`src/rtl/rom_share_pkg.sv`:
```
// Shared types and default parameters for the download/shared-ROM controller.
package rom_share_pkg;

    localparam int unsigned ADDR_W_DEF   = 16;
    localparam int unsigned ROM_SIZE_DEF = 65536;
    localparam int unsigned HOLD_CYC_DEF = 256;

    typedef enum logic [1:0] {
        ST_LOAD = 2'd0,
        ST_HOLD = 2'd1,
        ST_RUN  = 2'd2
    } top_state_e;

    typedef enum logic [1:0] {
        R_IDLE = 2'd0,
        R_ADDR = 2'd1,
        R_DATA = 2'd2
    } rd_state_e;

    typedef enum logic {
        REQ_CPU = 1'b0,
        REQ_GFX = 1'b1
    } req_id_e;

endpackage

```
`src/rtl/rom_share_rr.sv`:
```
// Two-way round-robin picker: on a tie the requester not served last wins.
module rom_share_rr
    import rom_share_pkg::*;
(
    input  logic [1:0] req,
    input  req_id_e    last,
    output logic       valid,
    output req_id_e    grant
);

    always_comb begin
        valid = |req;
        grant = REQ_CPU;
        case (req)
            2'b01:   grant = REQ_CPU;
            2'b10:   grant = REQ_GFX;
            2'b11:   grant = (last == REQ_CPU) ? REQ_GFX : REQ_CPU;
            default: grant = REQ_CPU;
        endcase
    end

endmodule

```
`src/rtl/rom_share_ctrl.sv`:
```
// Loads the game ROM from the HPS download port, holds the core in reset, then
// time-shares the single-port ROM RAM between the CPU and the gfx fetcher.
module rom_share_ctrl
    import rom_share_pkg::*;
#(
    parameter int unsigned ADDR_W   = ADDR_W_DEF,
    parameter int unsigned ROM_SIZE = ROM_SIZE_DEF,
    parameter int unsigned HOLD_CYC = HOLD_CYC_DEF
) (
    input  logic              clock_40,
    input  logic              reset_n,
    input  logic              dl_active,
    input  logic              dl_wr,
    input  logic [ADDR_W-1:0] dl_addr,
    input  logic [7:0]        dl_data,
    input  logic              cpu_req,
    input  logic [ADDR_W-1:0] cpu_addr,
    output logic              cpu_ack,
    output logic [7:0]        cpu_data,
    input  logic              gfx_req,
    input  logic [ADDR_W-1:0] gfx_addr,
    output logic              gfx_ack,
    output logic [7:0]        gfx_data,
    output logic [ADDR_W-1:0] mem_addr,
    output logic [7:0]        mem_wdata,
    output logic              mem_we,
    input  logic [7:0]        mem_rdata,
    output logic              core_reset
);

    localparam int unsigned CNT_W = (HOLD_CYC > 1) ? $clog2(HOLD_CYC) : 1;
    localparam logic [CNT_W-1:0] HOLD_INIT = CNT_W'(HOLD_CYC - 1);

    top_state_e        state_q, state_d;
    rd_state_e         rd_q, rd_d;
    logic [CNT_W-1:0]  cnt_q, cnt_d;
    logic              core_reset_q, core_reset_d;
    logic              mem_we_q, mem_we_d;
    logic [ADDR_W-1:0] mem_addr_q, mem_addr_d;
    logic [7:0]        mem_wdata_q, mem_wdata_d;
    logic              cpu_ack_q, cpu_ack_d;
    logic              gfx_ack_q, gfx_ack_d;
    logic [7:0]        cpu_data_q, cpu_data_d;
    logic [7:0]        gfx_data_q, gfx_data_d;
    req_id_e           last_q, last_d;
    req_id_e           winner_q, winner_d;

    logic              in_range;
    logic [1:0]        elig;
    logic              rr_valid;
    req_id_e           rr_grant;

    assign in_range = (32'(dl_addr) < ROM_SIZE);
    // A requester whose ack is showing this cycle is finishing, not asking again.
    assign elig     = {gfx_req & ~gfx_ack_q, cpu_req & ~cpu_ack_q};

    rom_share_rr u_rr (
        .req   (elig),
        .last  (last_q),
        .valid (rr_valid),
        .grant (rr_grant)
    );

    always_comb begin
        state_d     = state_q;
        rd_d        = rd_q;
        cnt_d       = cnt_q;
        mem_we_d    = 1'b0;
        mem_addr_d  = mem_addr_q;
        mem_wdata_d = mem_wdata_q;
        cpu_ack_d   = 1'b0;
        gfx_ack_d   = 1'b0;
        cpu_data_d  = cpu_data_q;
        gfx_data_d  = gfx_data_q;
        last_d      = last_q;
        winner_d    = winner_q;

        if (dl_active) begin
            // Download pre-empts everything; any in-flight read is dropped silently.
            state_d = ST_LOAD;
            rd_d    = R_IDLE;
            if (state_q == ST_LOAD && dl_wr && in_range) begin
                mem_we_d    = 1'b1;
                mem_addr_d  = dl_addr;
                mem_wdata_d = dl_data;
            end
        end else begin
            unique case (state_q)
                ST_LOAD: begin
                    state_d = ST_HOLD;
                    cnt_d   = HOLD_INIT;
                end
                ST_HOLD: begin
                    if (cnt_q == '0) begin
                        state_d = ST_RUN;
                    end else begin
                        cnt_d = cnt_q - 1'b1;
                    end
                end
                ST_RUN: begin
                    unique case (rd_q)
                        R_IDLE: begin
                            if (rr_valid) begin
                                mem_addr_d = (rr_grant == REQ_GFX) ? gfx_addr : cpu_addr;
                                winner_d   = rr_grant;
                                rd_d       = R_ADDR;
                            end
                        end
                        R_ADDR: rd_d = R_DATA;
                        R_DATA: begin
                            if (winner_q == REQ_GFX) begin
                                gfx_data_d = mem_rdata;
                                gfx_ack_d  = 1'b1;
                            end else begin
                                cpu_data_d = mem_rdata;
                                cpu_ack_d  = 1'b1;
                            end
                            last_d = winner_q;
                            rd_d   = R_IDLE;
                        end
                        default: rd_d = R_IDLE;
                    endcase
                end
                default: state_d = ST_LOAD;
            endcase
        end

        core_reset_d = (state_d != ST_RUN);
    end

    always_ff @(posedge clock_40 or negedge reset_n) begin
        if (!reset_n) begin
            state_q      <= ST_LOAD;
            rd_q         <= R_IDLE;
            cnt_q        <= '0;
            core_reset_q <= 1'b1;
            mem_we_q     <= 1'b0;
            mem_addr_q   <= '0;
            mem_wdata_q  <= '0;
            cpu_ack_q    <= 1'b0;
            gfx_ack_q    <= 1'b0;
            cpu_data_q   <= '0;
            gfx_data_q   <= '0;
            last_q       <= REQ_CPU;
            winner_q     <= REQ_CPU;
        end else begin
            state_q      <= state_d;
            rd_q         <= rd_d;
            cnt_q        <= cnt_d;
            core_reset_q <= core_reset_d;
            mem_we_q     <= mem_we_d;
            mem_addr_q   <= mem_addr_d;
            mem_wdata_q  <= mem_wdata_d;
            cpu_ack_q    <= cpu_ack_d;
            gfx_ack_q    <= gfx_ack_d;
            cpu_data_q   <= cpu_data_d;
            gfx_data_q   <= gfx_data_d;
            last_q       <= last_d;
            winner_q     <= winner_d;
        end
    end

    assign core_reset = core_reset_q;
    assign mem_we     = mem_we_q;
    assign mem_addr   = mem_addr_q;
    assign mem_wdata  = mem_wdata_q;
    assign cpu_ack    = cpu_ack_q;
    assign gfx_ack    = gfx_ack_q;
    assign cpu_data   = cpu_data_q;
    assign gfx_data   = gfx_data_q;

endmodule

```
`config.mk`:
```
export PLATFORM = asap7
export DESIGN_NAME = rom_share_ctrl
export DESIGN_NICKNAME = d
export VERILOG_FILES = /design/src/rtl/rom_share_pkg.sv /design/src/rtl/rom_share_rr.sv /design/src/rtl/rom_share_ctrl.sv
export SDC_FILE = /design/constraint.sdc
export NUM_CORES = 1
export LEC_CHECK = 0
export ABC_CLOCK_PERIOD_IN_PS = 570
export BUFFER_PORTS_ARGS = -buffer_cell BUFx2_ASAP7_75t_R
export CAP_MARGIN = 10
export CORE_ASPECT_RATIO = 1.4
export CORE_MARGIN = 1.5
export CORE_UTILIZATION = 53
export CORNER = WC
export CTS_CLUSTER_DIAMETER = 10
export DETAILED_ROUTE_END_ITERATION = 7
export PLACE_DENSITY = 0.94
export SYNTH_ARGS = -nofsm -noshare
export SYNTH_HDL_FRONTEND = slang
export SYNTH_HIERARCHICAL = 1
export SYNTH_MINIMUM_KEEP_SIZE = 0
export SYNTH_SLANG_ARGS = --single-unit
```
`constraint.sdc`:
```
# times in ps, capacitances in fF
create_clock -name clock_40 -period 570 [get_ports clock_40]
set_clock_uncertainty 5 [all_clocks]
set_input_delay 114 -clock clock_40 [delete_from_list [all_inputs] [get_ports clock_40]]
set_output_delay 114 -clock clock_40 [all_outputs]
set_load 1 [all_outputs]
```
# --- Word-level counts from Yosys, hierarchy flattened ---
# Index checks and enable logic that the tools add are counted.
word_totals:
  ff_bits: 58
classes:
  add_sub_neg: 1
  eq_ne: 10
  n_mux: 27
  bitwise: 6
  n_reduce_logical: 17
op_table:
  columns: ["cell", "n"]
  rows:
  - ["$mux W16", 6]
  - ["$pmux W8 S2", 1]
  - ["$reduce_and A4 Y1", 4]
  - ["$mux W1", 11]
  - ["$mux W2", 5]
  - ["$eq A2 B2 Y1 const B", 4]
  - ["$logic_not A8 Y1", 1]
  - ["$mux W8", 1]
  - ["$reduce_bool A2 Y1", 4]
  - ["$sub A8 B1 Y8 const B", 1]
  - ["$pmux W2 S3", 1]
  - ["$reduce_and A3 Y1", 2]
  - ["$eq A2 B1 Y1 const B", 2]
  - ["$logic_not A2 Y1", 2]
  - ["$ne A2 B2 Y1 const B", 2]
  - ["$not A1 Y1", 4]
  - ["$pmux W2 S2", 1]
  - ["$reduce_and A2 Y1", 2]
  - ["$ne A3 B3 Y1 const B", 1]
  - ["$and A1 B1 Y1", 2]
  - ["$ne A2 B1 Y1 const B", 1]
  - ["$pmux W1 S2", 1]
  - ["$reduce_or A2 Y1", 1]
  - ["$logic_and A1 B1 Y1", 1]

# --- Depth between registers and ports, before layout ---
# Gate-level depths: netlist of run 1.
logic_depth:
  word_depth: 9
  depth_mapped: 9
  ltp_nobuf: 7

# --- Hierarchy ---
# The synthesis of run 1 kept the hierarchy.
modules_own_cells:
  columns: ["module", "instances", "cells_per_inst", "area_per_inst_um2"]
  rows:
  - ["rom_share_ctrl", 1, 345, 46.816]
  - ["rom_share_rr", 1, 3, 0.262]

# --- Worst setup path before layout of run 1 ---
# No wires, ideal clock.
synth_path:
  path_type: "in2reg"
  startpoint: "in gfx_req"
  endpoint: "reg mem_addr_q[10] (netlist: mem_addr[10])"
  setup_ps: 37.3
  arrival_time_ps: 411.3
  required_time_ps: 527.7
  path_slack_ps: 116.4
  stages: 9
  path_buffers: 2
  path_cell_list: "AND2x2 INVx2 AOI21x1 BUFx2 BUFx2 NAND2x1 OA211x2 OA211x2 AOI21x1"
synth_between:
  elab_chain_cells: 8
  word_cells_on_any_way: 12
  classes_between: "2 x eq/ne; 6 x mux; 1 x bitwise; 3 x reduce/logical"
synth_rtl:
  columns: ["element", "line", "rtl"]
  rows:
  - ["start: declaration", "rom_share_ctrl.sv:20", "input logic gfx_req,"]
  - ["$and A1 B1 Y1 (*)", "rom_share_ctrl.sv:55", "assign elig = {gfx_req & ~gfx_ack_q, cpu_req & ~cpu_ack_q};"]
  - ["$eq A2 B2 Y1", "rom_share_rr.sv:14", "case (req)"]
  - ["$pmux W1 S2 (*)", "rom_share_rr.sv:14", null]
  - ["net rr_grant", "rom_share_ctrl.sv:51", "req_id_e rr_grant;"]
  - ["$mux W16 (*)", "rom_share_ctrl.sv:104", "mem_addr_d = (rr_grant == REQ_GFX) ? gfx_addr : cpu_addr;"]
  - ["$mux W16 (*)", "rom_share_ctrl.sv:103", "if (rr_valid) begin"]
  - ["$mux W16 (*)", "rom_share_ctrl.sv:101", "unique case (rd_q)"]
  - ["$mux W16 (*)", "rom_share_ctrl.sv:88", "unique case (state_q)"]
  - ["$mux W16 (*)", "rom_share_ctrl.sv:78", "if (dl_active) begin"]
  - ["end signal: assignment", "rom_share_ctrl.sv:152", "mem_addr_q <= mem_addr_d;"]
  - ["end: declaration", "rom_share_ctrl.sv:39", "logic [ADDR_W-1:0] mem_addr_q, mem_addr_d;"]
# Mark *: on every way through the listed nets, which the timed path passes. The rest lies on a longest branch. The select of a mux whose other input is x is not followed.
# A chain may end at the register's enable or synchronous reset.

# --- Final worst setup path of run 1 ---
layout_path:
  startpoint: "reg gfx_ack_q (netlist: gfx_ack)"
  endpoint: "reg mem_addr_q[12] (netlist: mem_addr[12])"
layout_between:
  elab_chain_cells: 9
  word_cells_on_any_way: 13
  classes_between: "2 x eq/ne; 6 x mux; 2 x bitwise; 3 x reduce/logical"
layout_rtl:
  columns: ["element", "line", "rtl"]
  rows:
  - ["start: declaration", "rom_share_ctrl.sv:42", "logic gfx_ack_q, gfx_ack_d;"]
  - ["start signal: assignment", "rom_share_ctrl.sv:155", "gfx_ack_q <= gfx_ack_d;"]
  - ["$not A1 Y1 (*)", "rom_share_ctrl.sv:55", null]
  - ["$and A1 B1 Y1 (*)", "rom_share_ctrl.sv:55", null]
  - ["net elig[1]", "rom_share_ctrl.sv:49", "logic [1:0] elig;"]
  - ["$eq A2 B2 Y1", "rom_share_rr.sv:14", null]
  - ["$pmux W1 S2 (*)", "rom_share_rr.sv:14", null]
  - ["net rr_grant", "rom_share_ctrl.sv:51", null]
  - ["$mux W16 (*)", "rom_share_ctrl.sv:104", null]
  - ["$mux W16 (*)", "rom_share_ctrl.sv:103", null]
  - ["$mux W16 (*)", "rom_share_ctrl.sv:101", null]
  - ["$mux W16 (*)", "rom_share_ctrl.sv:88", null]
  - ["$mux W16 (*)", "rom_share_ctrl.sv:78", null]
# Marks and branches as above.

==> reports/results.tsv, run 1 <==
metric	value	unit
status	completed	
wl_per_cell	1.788	um
wl_m4	97	um
synth_area	47.08	um2
num_rows	40	
cp.arrival	505	ps
final_common_cell	BUFx2	
slowest_stage	DFFASRHQNx1	
synth_top_area_share	46.70	%
finalSetupViolations	0	
crit_cells	8	
ys_top_cells_by_area	DFFASRHQNx1, OA211x2, INVx1	
gp_congestion	0.5578	
cts_buffers	9	
worstMarginPinSlew	255.0	ps
reg2reg_depth	8	
start_kind	flop	
hold_slack	47.09	ps
synth_ff_type	DFFASRHQNx1	
setup_tns	0	ps
irDropWorstVdd	0.001504	V
syn_to_final_growth	29.02	%
final_nets	583	
cts_num_sinks	58	
cts_buffer_depth	2	
hp-class	primary input to flop	
required	621	ps
min_path_cells	2	
max_stage_delay	92	ps
slew_violations	0	
ctsResizeCount	0	
pin_count	114	
fmax	2202	MHz
antenna_left	0	
cts.clk_slew.worst_paths	29	ps
avgSynthCellArea	0.1353	um2
initial_core_util	54.92	%
synth_cell_types	32	
cpLargestDelayFamily	compound AO/OA/AOI/OAI gates	
ys_seq_area_share	46.70	%
core	85.73	um2
drv_cap	0	
cts_setup_buffers	0	
cts_tree	built	
synth_warnings	33	
grt_pass1_wl	1691	um
wl_m3	522	um
wl_m2	321	um
clock_latency	88	ps
track_usage	8.403	%
n_antenna_cell	0	
h-tree-depth	3	
setup.worst_path.end_class	flop	
pwr_density_cell	3721	mW/mm2
cts_root_buf	BUFx4	
hold_violations	0	
relSlewSlack	20.31	%
first_iter_violations	158	
layout_common_cells	BUFx2, INVx1, DFFASRHQNx1, TIEHIx1, OA211x2	
die_h	14.15	um
crit_chain	AND2x2, INVx2, AOI21x1, BUFx5, NAND2x1, OA211x2, OA211x2, AOI21x1	
firstDrtPassIters	4	
hold_buffers	0	
port_buffers	113	
synthCells	348	
critPathBufInv	2	
dp_hpwl	854.4	um
die_x	10.97	um
grt_max_degree	55	
drive_gt1_share	39.58	%
drcViolationCount	0	
worstSetupPathType	flop to flop	
vias	3763	
rrSetupSlack	116	ps
p_leak	0.5804	uW
die_area	155.2	um2
synthArstFlopShare	100.0	%
grt_pass1_vias	3490	
min_period_over_period	79.66	%
min_period	454.0	ps
finalWirelength	1069	um
rsz0062_at_grt	false	
grt_overflow_total	0	
synth.largest_area_cell	DFFASRHQNx1	
path_max_fanout	28	
viasPerCell	6.293	
ys_ff_latch	58	
[worst reg2reg max path: stages (launching register included)]
cell         delay (ps)
DFFASRHQNx1          92
AND2x2               41
INVx2                12
AOI21x1              40
BUFx5                75
NAND2x1              31
OA211x2              54
OA211x2              51
AOI21x1              21
[routing by layer]
layer	vias up	share of wire (%)	global-route usage (%)
M1	1414	-	-
M2	1961	30	15.86
M3	293	49	16.95
M4	95	9.1	2.198
M5	0	12	6.456
M6	0	0	0
M7	-	0	0
[report_power, final]
part	total, uW	leakage (uW)	internal, uW	switching (uW)
clock network	84.1	0.0365	52.0	32.0
registers	91.7	0.140	84.5	7.11
logic	50.3	0.404	24.9	25.0
total	226	0.580	161	64.1
[sequential cells by signal (all words and copies together) (netlist names)]
name	cells
cnt_q	8
core_reset	1
cpu_ack	1
cpu_data	8
gfx_ack	1
gfx_data	8
last_q	1
mem_addr	16
mem_wdata	8
mem_we	1
rd_q	2
state_q	2
winner_q	1
[cell usage after synthesis (3+ instances only)]
master,n
AND2x2,4
AND3x1,16
AND4x2,5
AO21x1,17
AOI21x1,19
BUFx2,14
BUFx3,3
BUFx6f,3
DFFASRHQNx1,58
INVx1,74
INVx2,3
NAND2x1,22
NOR2x1,24
OA211x2,34
OA21x2,14
OR2x2,3
OR3x1,13
[kinds of logic (layout without fill, tap and decap cells)]
group                  after synthesis  in the layout  share of synthesized area [%]
AOI/OAI and AO/OA                   93             93                          22.36
buffers and inverters               98            211                          11.46
DFF                                 58             58                          46.70
other                                1             58                        0.09291
and+or+nand+nor                     98             98                          19.39
[worst paths after layout]
path | startpoint | end
worst min-delay path | dl_active | state_q[1]
max in group asynchronous | reset_n | state_q[1]
worst min register to register | cnt_q[6] | cnt_q[6]
min in group asynchronous | reset_n | gfx_data[2]
worst max-delay path | gfx_ack | mem_addr[12]
worst max register to register | gfx_ack | mem_addr[12]
[layout make-up]
class / instances / area (um2)
Inverter: 77 / 3.426
Multi-Input combinational cell: 191 / 19.65
Tie cell: 58 / 2.537
Timing Repair Buffer: 118 / 8.733
Clock buffer: 16 / 2.070
Fill cell: 391 / 24.99
Sequential cell: 58 / 21.99
Tap cell: 80 / 2.333
[metrics by stage]
stage	power (uW)	utilization, %	cells	instance area (um2)	worst slack (ps)
final	226.0	70.85	598	60.74	116.0
after global routing	233.5	70.85	598	60.74	102.0
after CTS	226.5	70.85	598	60.74	120.5
after detailed placement	143.6	68.44	582	58.67	81.26
after global placement	142.3	68.44	582	58.67	86.82
after floorplan	124.4	-	405	49.57	116.4
(Power assumes the default switching activity.)
==> run 2, diff against run 1 <==
--- a/config.mk
+++ b/config.mk
@@ -5,16 +5,16 @@
 export SDC_FILE = /design/constraint.sdc
 export NUM_CORES = 1
 export LEC_CHECK = 0
-export ABC_CLOCK_PERIOD_IN_PS = 570
+export ABC_CLOCK_PERIOD_IN_PS = 400
 export BUFFER_PORTS_ARGS = -buffer_cell BUFx2_ASAP7_75t_R
 export CAP_MARGIN = 10
 export CORE_ASPECT_RATIO = 1.4
 export CORE_MARGIN = 1.5
-export CORE_UTILIZATION = 53
+export CORE_UTILIZATION = 48
 export CORNER = WC
 export CTS_CLUSTER_DIAMETER = 10
 export DETAILED_ROUTE_END_ITERATION = 7
-export PLACE_DENSITY = 0.94
+export PLACE_DENSITY = 0.91
 export SYNTH_ARGS = -nofsm -noshare
 export SYNTH_HDL_FRONTEND = slang
 export SYNTH_HIERARCHICAL = 1
==> constraint.sdc (replaced) <==
# times in ps, capacitances in fF
create_clock -name clock_40 -period 400 [get_ports clock_40]
set_clock_uncertainty 5 [all_clocks]
set_input_delay 80 -clock clock_40 [delete_from_list [all_inputs] [get_ports clock_40]]
set_output_delay 80 -clock clock_40 [all_outputs]
set_load 1 [all_outputs]
==> reports/results.tsv, run 2 (same netlist as run 1, synthesis figures left out) <==
metric	value	unit
status	complete, but fails checks	
violations	negative setup slack	
cts_tree	built	
cpLargestDelayFamily	compound AO/OA/AOI/OAI gates	
ctsResizeCount	0	
cts_buffers	9	
hold_violations	0	
n_antenna_cell	0	
port_buffers	113	
track_usage	7.886	%
core	94.30	um2
cp.arrival	455	ps
path_max_fanout	12	
busiest_layer	M3	
drive_gt1_share	40.94	%
critPathBufInv	2	
syn_to_final_growth	31.09	%
die_area	167.3	um2
rsz0062_at_grt	true	
largest_reg_flops	16	
crit_chain	AND2x2, INVx2, AOI21x1, BUFx3, NAND2x1, OA211x2, OA211x2, AOI21x1	
start_kind	flop	
grt_pass1_vias	3556	
cts_root_buf	BUFx4	
h-tree-depth	3	
pwr_density_cell	5080	mW/mm2
power	313.5	uW
final_nets	596	
min_period_over_period	101.0	%
die_x	11.37	um
r2r_start	gfx_ack	
gp_congestion	0.5362	
grt_overflow_total	0	
vias	3674	
die_h	14.72	um
final_common_cell	BUFx2	
drcViolationCount	0	
cts_buffer_depth	2	
setup.worst_path.end_class	flop	
irDropWorstVdd	0.002466	V
grt_max_degree	41	
pre_cts_ws	-12.03	ps
worstMarginPinSlew	151.8	ps
wl_per_cell	1.702	um
min_period	404.2	ps
relSlewSlack	52.57	%
cp-startpoint	gfx_ack	
slowest_stage	DFFASRHQNx1	
finalSetupViolations	14	
use_m3	15.94	%
required	451	ps
min_from	dl_active	
finalWirelength	1045	um
cts_num_sinks	58	
max_stage_delay	92	ps
antenna_left	0	
clock_latency	88	ps
worst_slack	-4.188	ps
viasPerCell	5.984	
initial_core_util	49.92	%
slew_violations	0	
use_m2	14.86	%
grt_pass1_wl	1670	um
use_m4	2.014	%
final_area	61.72	um2
pin_count	114	
dp_hpwl	857	um
cts.clk_slew.worst_paths	29	ps
drv_cap	0	
layout_common_cells	BUFx2, INVx1, DFFASRHQNx1, TIEHIx1, OA211x2	
fmax	2474	MHz
num_rows	42	
worstSetupPathType	flop to flop	
first_iter_violations	106	
hp-class	primary input to flop	
p_leak	0.5985	uW
placedInstanceArea	59.63	um2
firstDrtPassIters	3	
## run 2: cell count changes in the layout (fill, tap and decap cells not counted), sizes merged
cell	previous run	this run
INV	77	78
BUF	134	145
## run 2: path summary, 6_finish.rpt
path,endpoint,slack [ps],cells after the start
worst max-delay path,mem_addr[14],-4,8
worst min-delay path,state_q[1],10,2
worst max register to register,mem_addr[14],-4,8
worst min register to register,mem_addr[8],78,1
max in group asynchronous,cpu_data[5],230,3
min in group asynchronous,gfx_data[3],23,2
## run 2: per-stage QoR
step / setup TNS (ps) / hold slack [ps] / instances / util (%)
after floorplan: 0 / 32.16 / 405 / -
after CTS: -7.457 / 2.731 / 613 / 65.37
final: -29.63 / 9.766 / 614 / 65.45
after detailed placement: -147.5 / 77.21 / 596 / 63.23
after global placement: -8.884 / 77.39 / 596 / 63.23
after global routing: -199.6 / 4.221 / 614 / 65.45
## run 2: layout make-up
class | instances | area (um2)
Clock buffer | 14 | 1.793
Clock inverter | 1 | 0.07290
Timing Repair Buffer | 131 | 9.798
Inverter | 77 | 3.426
Tap cell | 84 | 2.449
Multi-Input combinational cell | 191 | 19.65
Fill cell | 475 | 32.59
Sequential cell | 58 | 21.99
Tie cell | 58 | 2.537
## run 2: worst reg2reg max path, stage by stage (launching register included)
cell	delay, ps
DFFASRHQNx1	92
AND2x2	41
INVx2	12
AOI21x1	25
BUFx3	51
NAND2x1	18
OA211x2	56
OA211x2	51
AOI21x1	20
## run 2: what timing repair did
| action | CTS | global route |
|---|---|---|
| cloned | 0 | 0 |
| endpoints found under the hold margin | 0 | 6 |
| endpoints found under the setup margin | 16 | 16 |
| setup buffers | 2 | 0 |
| hold buffers | 0 | 1 |
## run 2: layer usage
layer	wire, um	part of all wire, %
M5	116	11
M7	0	0
M3	522	50
M6	0	0
M4	97	9.3
M2	309	30
## run 2: where the power goes
part / internal, uW / leakage (uW) / total [uW] / switching (uW)
sequential: 120 / 0.140 / 129 / 9.06
combinational: 36.8 / 0.426 / 73.2 / 36.1
clock: 65.0 / 0.0324 / 111 / 45.8
==> run 3, diff against run 2 <==
--- a/config.mk
+++ b/config.mk
@@ -15,6 +15,8 @@
 export CTS_CLUSTER_DIAMETER = 10
 export DETAILED_ROUTE_END_ITERATION = 7
 export PLACE_DENSITY = 0.91
+export SETUP_SLACK_MARGIN = 10.0
+export SKIP_CTS_REPAIR_TIMING = 1
 export SYNTH_ARGS = -nofsm -noshare
 export SYNTH_HDL_FRONTEND = slang
 export SYNTH_HIERARCHICAL = 1
==> reports/results.tsv, run 3 (same netlist as run 1, synthesis figures left out) <==
metric	value	unit
largest_reg_flops	16	
required	452	ps
fillers	492	
grt_pass1_wl	1766	um
grt_overflow_total	0	
cts_buffers	9	
die_h	14.72	um
die_x	11.37	um
pwr_density_cell	5014	mW/mm2
worstSetupPathType	flop to flop	
pre_cts_ws	-12.05	ps
cts_num_sinks	58	
viasPerCell	6.160	
first_iter_violations	132	
min_period_over_period	100.3	%
setup.worst_path.end_class	flop	
fmax	2492	MHz
wl_m4	87	um
finalSetupViolations	2	
post-route-util	66.03	%
cts.clk_slew.worst_paths	31	ps
drv_cap	0	
die_area	167.3	um2
gp_congestion	0.5426	
cts_buffer_depth	2	
hold_violations	0	
n_antenna_cell	0	
grt_pass1_vias	3703	
final_nets	599	
wl_m3	564	um
drive_gt1_share	41.76	%
cts_root_buf	BUFx4	
hold_slack	11.99	ps
start_kind	flop	
min_period	401.2	ps
rsz0062_at_grt	true	
track_usage	8.358	%
cp.arrival	453	ps
firstDrtPassIters	6	
grt_max_degree	36	
relSlewSlack	52.99	%
wl_m2	354	um
wl_per_cell	1.837	um
path_max_fanout	20	
core	94.30	um2
status	complete, but fails checks	
port_buffers	113	
dp_hpwl	906.4	um
antenna_left	0	
h-tree-depth	3	
cts_tree	built	
seq_area	21.99	um2
initial_core_util	49.92	%
worst_slack	-1.221	ps
syn_to_final_growth	32.27	%
layout_common_cells	BUFx2, INVx1, DFFASRHQNx1, TIEHIx1, OA211x2	
irDropWorstVdd	0.001710	V
p_leak	0.6031	uW
hp-class	primary input to flop	
clock_latency	89	ps
num_rows	42	
violations	negative setup slack	
slew_violations	0	
pin_count	114	
finalWirelength	1135	um
worstMarginPinSlew	150.4	ps
vias	3807	
drcViolationCount	0	
final_common_cell	BUFx2	
multi_input_area	19.89	um2
==> run 3: per-layer routing <==
metal | part of all wire [%] | GRT usage [%] | up-vias
M2 | 31 | 15.78 | 1995
M3 | 50 | 16.78 | 270
M5 | 11 | 6.401 | 0
M7 | 0 | 0 | -
M4 | 7.7 | 2.137 | 96
M1 | - | - | 1446
M6 | 0 | 0 | 0
==> run 3: cell type report <==
type                       count  area share, %
clock buffer                  13          2.529
clock inverter                 3         0.3746
sequential                    58          35.31
tap                           84          3.934
timing repair buffer         134          16.34
tie                           58          4.074
inverter                      77          5.502
multi-input combinational    191          31.94
==> run 3: report_power, final <==
part	internal [uW]	switching, uW	total, uW
clock	58.8	48.8	108
combinational	37.3	36.1	73.8
sequential	120	10.4	131
total	216	95.3	312
==> run 3: path summary, 6_finish.rpt <==
path | from | endpoint | slack (ps) | depth (start not counted)
worst max-delay path | gfx_ack | mem_addr[5] | -1 | 8
worst min-delay path | dl_active | state_q[1] | 12 | 2
worst max register to register | gfx_ack | mem_addr[5] | -1 | 8
worst min register to register | cnt_q[6] | cnt_q[6] | 77 | 1
max in group asynchronous | reset_n | cpu_data[1] | 252 | 3
min in group asynchronous | reset_n | gfx_data[3] | 14 | 2
==> run 3: worst max-delay path, stage by stage, from the launching register on <==
cell and delay [ps]:
DFFASRHQNx1 90, AND2x2 38, INVx2 12, AOI21x1 29, BUFx6f 48, NAND2x1 18, OA211x2 52, OA211x2 51
AOI21x1 21
==> run 3: metrics by stage <==
step           std cells  power, uW  cell area [um2]  TNS [ps]
2_1_floorplan        405      177.6            49.76         0
3_3_place_gp         596      204.2            59.71    -46.72
3_5_place_dp         596      206.0            59.71    -152.6
4_1_cts              612      312.0            61.51    -189.4
5_1_grt              618      323.0            62.27    -127.9
6_report             618      312.2            62.27    -2.261
